`src/rtl/muldiv_ctrl.sv`:
```
// -----------------------------------------------------------------------------
// muldiv_ctrl
//
// Multi-cycle multiply/divide sequencer that owns the HI/LO write port of the
// writeback stage. It accepts one MULT/MULTU/DIV/DIVU request, stalls issue
// while a fixed-latency multiply or a 32-step restoring divide runs, then
// pulses the HI/LO write enables for one cycle.
//
// Parameters
//   MUL_STAGES      cycles spent in MUL before the result write (1..8)
//
// Ports
//   clk             system clock, all state on rising edge
//   rst             asynchronous, active-low reset
//   start           request valid from execute, sampled only in IDLE
//   op              00 MULT, 01 MULTU, 10 DIV, 11 DIVU
//   src_a           rs operand (dividend / multiplicand)
//   src_b           rt operand (divisor / multiplier)
//   flush           cancel; aborts any operation and suppresses the write
//   busy            stall request to execute/issue (combinational)
//   write_hi        HI write enable, one-cycle pulse
//   write_lo        LO write enable, identical to write_hi
//   write_hi_value  product[63:32] / remainder
//   write_lo_value  product[31:0]  / quotient
//   done            identical to write_hi, releases the pipeline scoreboard
// -----------------------------------------------------------------------------
module muldiv_ctrl #(
    parameter int MUL_STAGES = 3
) (
    input  logic        clk,
    input  logic        rst,
    input  logic        start,
    input  logic [1:0]  op,
    input  logic [31:0] src_a,
    input  logic [31:0] src_b,
    input  logic        flush,
    output logic        busy,
    output logic        write_hi,
    output logic        write_lo,
    output logic [31:0] write_hi_value,
    output logic [31:0] write_lo_value,
    output logic        done
);

    localparam logic [4:0] MUL_LOAD = 5'(MUL_STAGES - 1);
    localparam logic [4:0] DIV_LAST = 5'd31;

    typedef enum logic [1:0] {
        S_IDLE,
        S_MUL,
        S_DIV,
        S_DONE
    } state_t;

    state_t      state, state_n;
    logic        accept;
    logic        load_res;
    logic        wr;

    logic [4:0]  cnt;
    logic        is_signed_q;
    logic [31:0] a_q, b_q;       // operands exactly as issued
    logic [31:0] dvd_q;          // dividend magnitude, shifts into quotient
    logic [31:0] dvs_q;          // divisor magnitude
    logic [31:0] rem_q;          // partial remainder (always < divisor)
    logic [31:0] hi_q, lo_q;

    // -------------------------------------------------------------------------
    // FSM
    // -------------------------------------------------------------------------
    always_ff @(posedge clk or negedge rst) begin
        // NOTE: sequential state uses non-blocking assignments so every
        // register samples pre-edge values regardless of statement order.
        if (!rst) state <= S_IDLE;
        else      state <= state_n;
    end

    always_comb begin
        // NOTE: every output of this block is defaulted first so no path
        // leaves a signal unassigned, which would infer a latch.
        state_n  = state;
        busy     = 1'b0;
        wr       = 1'b0;
        load_res = 1'b0;
        accept   = 1'b0;
        unique case (state)
            S_IDLE: begin
                if (start && !flush) begin
                    accept  = 1'b1;
                    busy    = 1'b1;   // stall the issuing instruction now
                    state_n = op[1] ? S_DIV : S_MUL;
                end
            end
            S_MUL: begin
                busy = 1'b1;
                if (flush) begin
                    state_n = S_IDLE;
                end else if (cnt == 5'd0) begin
                    state_n  = S_DONE;
                    load_res = 1'b1;
                end
            end
            S_DIV: begin
                busy = 1'b1;
                if (flush) begin
                    state_n = S_IDLE;
                end else if (cnt == DIV_LAST) begin
                    state_n  = S_DONE;
                    load_res = 1'b1;
                end
            end
            S_DONE: begin
                busy    = 1'b1;
                wr      = !flush;
                state_n = S_IDLE;
            end
            default: state_n = S_IDLE;
        endcase
    end

    // -------------------------------------------------------------------------
    // Datapath: multiply
    // -------------------------------------------------------------------------
    logic [63:0] mul_a, mul_b, product;

    // A 64x64 product truncated to 64 bits is the correct two's-complement
    // result for both the sign-extended and zero-extended cases.
    assign mul_a   = {{32{is_signed_q & a_q[31]}}, a_q};
    assign mul_b   = {{32{is_signed_q & b_q[31]}}, b_q};
    assign product = mul_a * mul_b;

    // -------------------------------------------------------------------------
    // Datapath: one restoring-divide step
    // -------------------------------------------------------------------------
    logic [32:0] rem_shift;
    logic        rem_ge;
    logic [31:0] rem_n, dvd_n;

    assign rem_shift = {rem_q, dvd_q[31]};
    assign rem_ge    = rem_shift >= {1'b0, dvs_q};
    // When the subtraction is taken the true difference is below the divisor,
    // so the low 32 bits are exact.
    assign rem_n     = rem_ge ? (rem_shift[31:0] - dvs_q) : rem_shift[31:0];
    assign dvd_n     = {dvd_q[30:0], rem_ge};

    // -------------------------------------------------------------------------
    // Result formation (sampled on the last MUL/DIV cycle)
    // -------------------------------------------------------------------------
    logic        q_neg, r_neg;
    logic [31:0] res_hi, res_lo;

    assign q_neg = is_signed_q & (a_q[31] ^ b_q[31]);
    assign r_neg = is_signed_q & a_q[31];

    always_comb begin
        res_hi = product[63:32];
        res_lo = product[31:0];
        if (state == S_DIV) begin
            if (dvs_q == 32'd0) begin
                res_hi = a_q;
                res_lo = 32'hFFFF_FFFF;
            end else begin
                res_hi = r_neg ? -rem_n : rem_n;
                res_lo = q_neg ? -dvd_n : dvd_n;
            end
        end
    end

    always_ff @(posedge clk or negedge rst) begin
        if (!rst) begin
            cnt         <= 5'd0;
            is_signed_q <= 1'b0;
            a_q         <= 32'd0;
            b_q         <= 32'd0;
            dvd_q       <= 32'd0;
            dvs_q       <= 32'd0;
            rem_q       <= 32'd0;
            hi_q        <= 32'd0;
            lo_q        <= 32'd0;
        end else begin
            if (accept) begin
                is_signed_q <= ~op[0];
                a_q         <= src_a;
                b_q         <= src_b;
                dvd_q       <= (~op[0] & src_a[31]) ? -src_a : src_a;
                dvs_q       <= (~op[0] & src_b[31]) ? -src_b : src_b;
                rem_q       <= 32'd0;
                cnt         <= op[1] ? 5'd0 : MUL_LOAD;
            end else if (state == S_MUL) begin
                cnt <= cnt - 5'd1;
            end else if (state == S_DIV) begin
                dvd_q <= dvd_n;
                rem_q <= rem_n;
                cnt   <= cnt + 5'd1;
            end
            if (load_res) begin
                hi_q <= res_hi;
                lo_q <= res_lo;
            end
        end
    end

    assign write_hi       = wr;
    assign write_lo       = wr;
    assign done           = wr;
    assign write_hi_value = hi_q;
    assign write_lo_value = lo_q;

endmodule

```
`config.mk`:
```
export PLATFORM = ihp-sg13g2
export DESIGN_NAME = muldiv_ctrl
export DESIGN_NICKNAME = d
export VERILOG_FILES = /design/src/rtl/muldiv_ctrl.sv
export SDC_FILE = /design/constraint.sdc
export NUM_CORES = 2
export LEC_CHECK = 0
export BUFFER_PORTS_ARGS = -buffer_cell sg13g2_buf_2
export CAP_MARGIN = 20
export CORE_ASPECT_RATIO = 1.4
export CORE_MARGIN = 20
export CORE_UTILIZATION = 55
export DETAILED_ROUTE_END_ITERATION = 8
export PLACE_DENSITY = 0.7
export SLEW_MARGIN = 40
export SYNTH_ARGS = -nofsm -noshare
export SYNTH_HDL_FRONTEND = slang
export SYNTH_SLANG_ARGS = --single-unit
```
`constraint.sdc`:
```
create_clock -name clk -period 10.9 [get_ports clk]
set_clock_uncertainty 0.1 [all_clocks]
set_input_delay 2.18 -clock clk [delete_from_list [all_inputs] [get_ports clk]]
set_output_delay 2.18 -clock clk [all_outputs]
set_load 0.02 [all_outputs]
```
==> reports/results.ini <==
[worst_setup_path]
worstPathArrival_ns = 7.92
r2r_slack_ns = 3.04
worstSetupEndpointType = flop
path_max_fanout = 8
cp_slowest_stage_delay_ns = 0.34
crit_path_start_kind = flop
path_class = reg2reg
cpMostUsedCell = o21ai_1
cpMaxStageDelayCell = o21ai_1
required_ns = 10.95

[timing]
grt_setup_unrepaired = false
relSlewSlack = 0.751
layout_worst_path_cycle_share = 0.721
final_hold_viol_count = 0
drv_fanout = 0
worst_pin_slew_ns = 0.626
clock.fmax_mhz = 127
period_needed_ns = 7.86
setup_tns_ns = 0
drv_slew = 0
setup-violations-final = 0

[synthesis]
synth_ff_type = dfrbpq_1
synth_largest_area_cell = xnor2_1
yosysWarnings = 1
synth.distinct_cells = 38
netlist.area_leader.share = 0.213
syn_inst = 11100
syn-cell-area_mm2 = 0.124
ys_seq_area_frac = 0.0914
syn-num-nets = 11200
synth.avg_cell_area_um2 = 11.1
yosys-top-cells-area = xnor2_1 (21%), nand2_1 (11%), dfrbpq_1 (9.1%)
synth-seq-cells = 231

[clocking]
cts_hold_buffers = 0
htreeDepth = 3
postCtsSetupRepairBufs = 0
numCtsBuffers = 38
clock_path_buffers = 3
clk_pin_slew_ns = 0.03
cts_sinks = 231
insertion_delay_ns = 0.28
cts-root-buf = buf_16
cts.repair.resized = 0
cts_tree = built

[place]
gp_congestion = 0.549
port_buffers = 137
place_hpwl_um = 268000

[routing]
dr.pass1.iters = 5
wl_per_cell_um = 29.0
wl_um = 311000
dr_wl_metal4_um = 40100
avgViaCountPerCell = 6.80
drc = 0
detail-route-antenna-nets = 0
wl_metal2_um = 153000
vias = 72900
wl_metal3_um = 118000
drt_iter0_markers = 6120

[worst_hold_path]
min_path_type = reg2reg

[layout]
antennaDiodeCount = 0
fillers = 13700
fin_nets = 10800
drive_gt1_frac = 0.0199
syn_to_final_growth_pct = -4.37

[die]
start_util = 0.556
die-height_um = 602
fp.dieW_um = 441
fp.dieArea_mm2 = 0.265
coreArea_mm2 = 0.223
rows = 147
io_pins = 138
n_tap_cell = 0

[run]
cap_violations = 0

[grt]
metal4_usage = 0.0275
grt_pass1_wl_um = 460000
busiest_layer = Metal2
grt_start_max_net_pins = 9
grt_pass1_vias = 63800
grt_use_total = 0.146
metal2_usage = 0.379
use_metal3 = 0.197
antenna_found_initial = 1
grt-ovfl-total = 0

[outcome]
status = finished, final reports clean

## state kept, by name, indices dropped and copies added (netlist names)
register        flops
cnt                 5
b_q                32
is_signed_q         1
write_hi_value     32
write_lo_value     32
a_q                32
state               2
dvs_q              31
rem_q              32
dvd_q              32
## worst paths after layout
path,start,end,cells past startpoint
setup reg to reg,b_q[9]$_DFFE_PN0P_,write_hi_value[28]$_DFFE_PN0P_,46
min in group asynchronous,rst,dvd_q[8]$_DFFE_PN0P_,1
hold / removal,write_hi_value[23]$_DFFE_PN0P_,write_hi_value[23]$_DFFE_PN0P_,2
hold reg to reg,write_hi_value[23]$_DFFE_PN0P_,write_hi_value[23]$_DFFE_PN0P_,2
max in group asynchronous,rst,dvs_q[2]$_DFFE_PN0P_,6
setup / recovery,b_q[9]$_DFFE_PN0P_,write_hi_value[28]$_DFFE_PN0P_,46
## placed cells by master (no fill, tap or decap), types with 31 or more instances in the layout
cell type and n:
xor2_1 617, buf_2 137, dfrbpq_1 231, and2_1 287, or3_1 54, and3_1 50
or2_1 257, mux2_1 110, buf_1 772, xnor2_1 1822, a221oi_1 101, nor3_1 115
buf_16 41, inv_1 257, nand4_1 199, a22oi_1 237, a21o_1 281, nand3_1 200
and4_1 31, a21oi_1 596, o21ai_1 1208, nor4_1 40, nor2b_1 157, nor2_1 698
nand2b_1 254, nand2_1 1912
## synth_stat cells (231+ instances only)
cell	instances
a22oi_1	237
and2_1	287
a21oi_1	596
buf_1	868
nor2_1	698
dfrbpq_1	231
o21ai_1	1208
or2_1	257
nand2b_1	254
nand2_1	1912
inv_1	256
xor2_1	617
xnor2_1	1822
a21o_1	281
## layer usage
| layer | vias to the layer above | part of all wire |
|---|---|---|
| Metal1 | 35400 | - |
| Metal2 | 33500 | 0.49 |
| Metal3 | 3968 | 0.38 |
| Metal4 | 69 | 0.13 |
| Metal5 | - | 0.0017 |
## metrics by stage
stage	utilization	hold slack (ns)	cell area, um2	cells	worst slack, ns
3_5_place_dp	0.524	0.177	117000	10700	3.22
6_report	0.532	0.183	118000	10700	3.04
5_1_grt	0.532	0.201	118000	10700	2.26
4_1_cts	0.532	0.184	118000	10700	3.22
3_3_place_gp	0.524	0.174	117000	10700	3.33
2_1_floorplan	-	0.173	124000	11100	5.18
## critical path: cells and delay by family (launching register included)
kind,cells,cell delay (ns)
flip-flops,1,0.25
AO/OA/AOI/OAI,21,3.26
XOR/XNOR,8,1.38
buffers and inverters,7,1.42
AND/OR/NAND/NOR,9,1.18
multiplexers,1,0.13
## logic make-up after synthesis
family / count (synthesis) / synth area share
and+or+nand+nor: 4300 / 0.286
xor gates and xnor gates: 2439 / 0.286
AOI/OAI and AO/OA: 2438 / 0.195
buffers and inverters: 1616 / 0.125
DFF: 231 / 0.0914
muxes: 110 / 0.0161
## cell type report
type	instances	area [um2]	area share
inverters	259	1420	0.0119
repair buffers	909	6850	0.0578
clock inverters	1	5.44	0.0000459
clock buffers	41	1860	0.0157
multi-input cells	9287	97000	0.819
flip-flops and latches	231	11300	0.0955
Power is not shown: default switching activity piles up to over one toggle a cycle in this logic, so the estimate is an artifact.
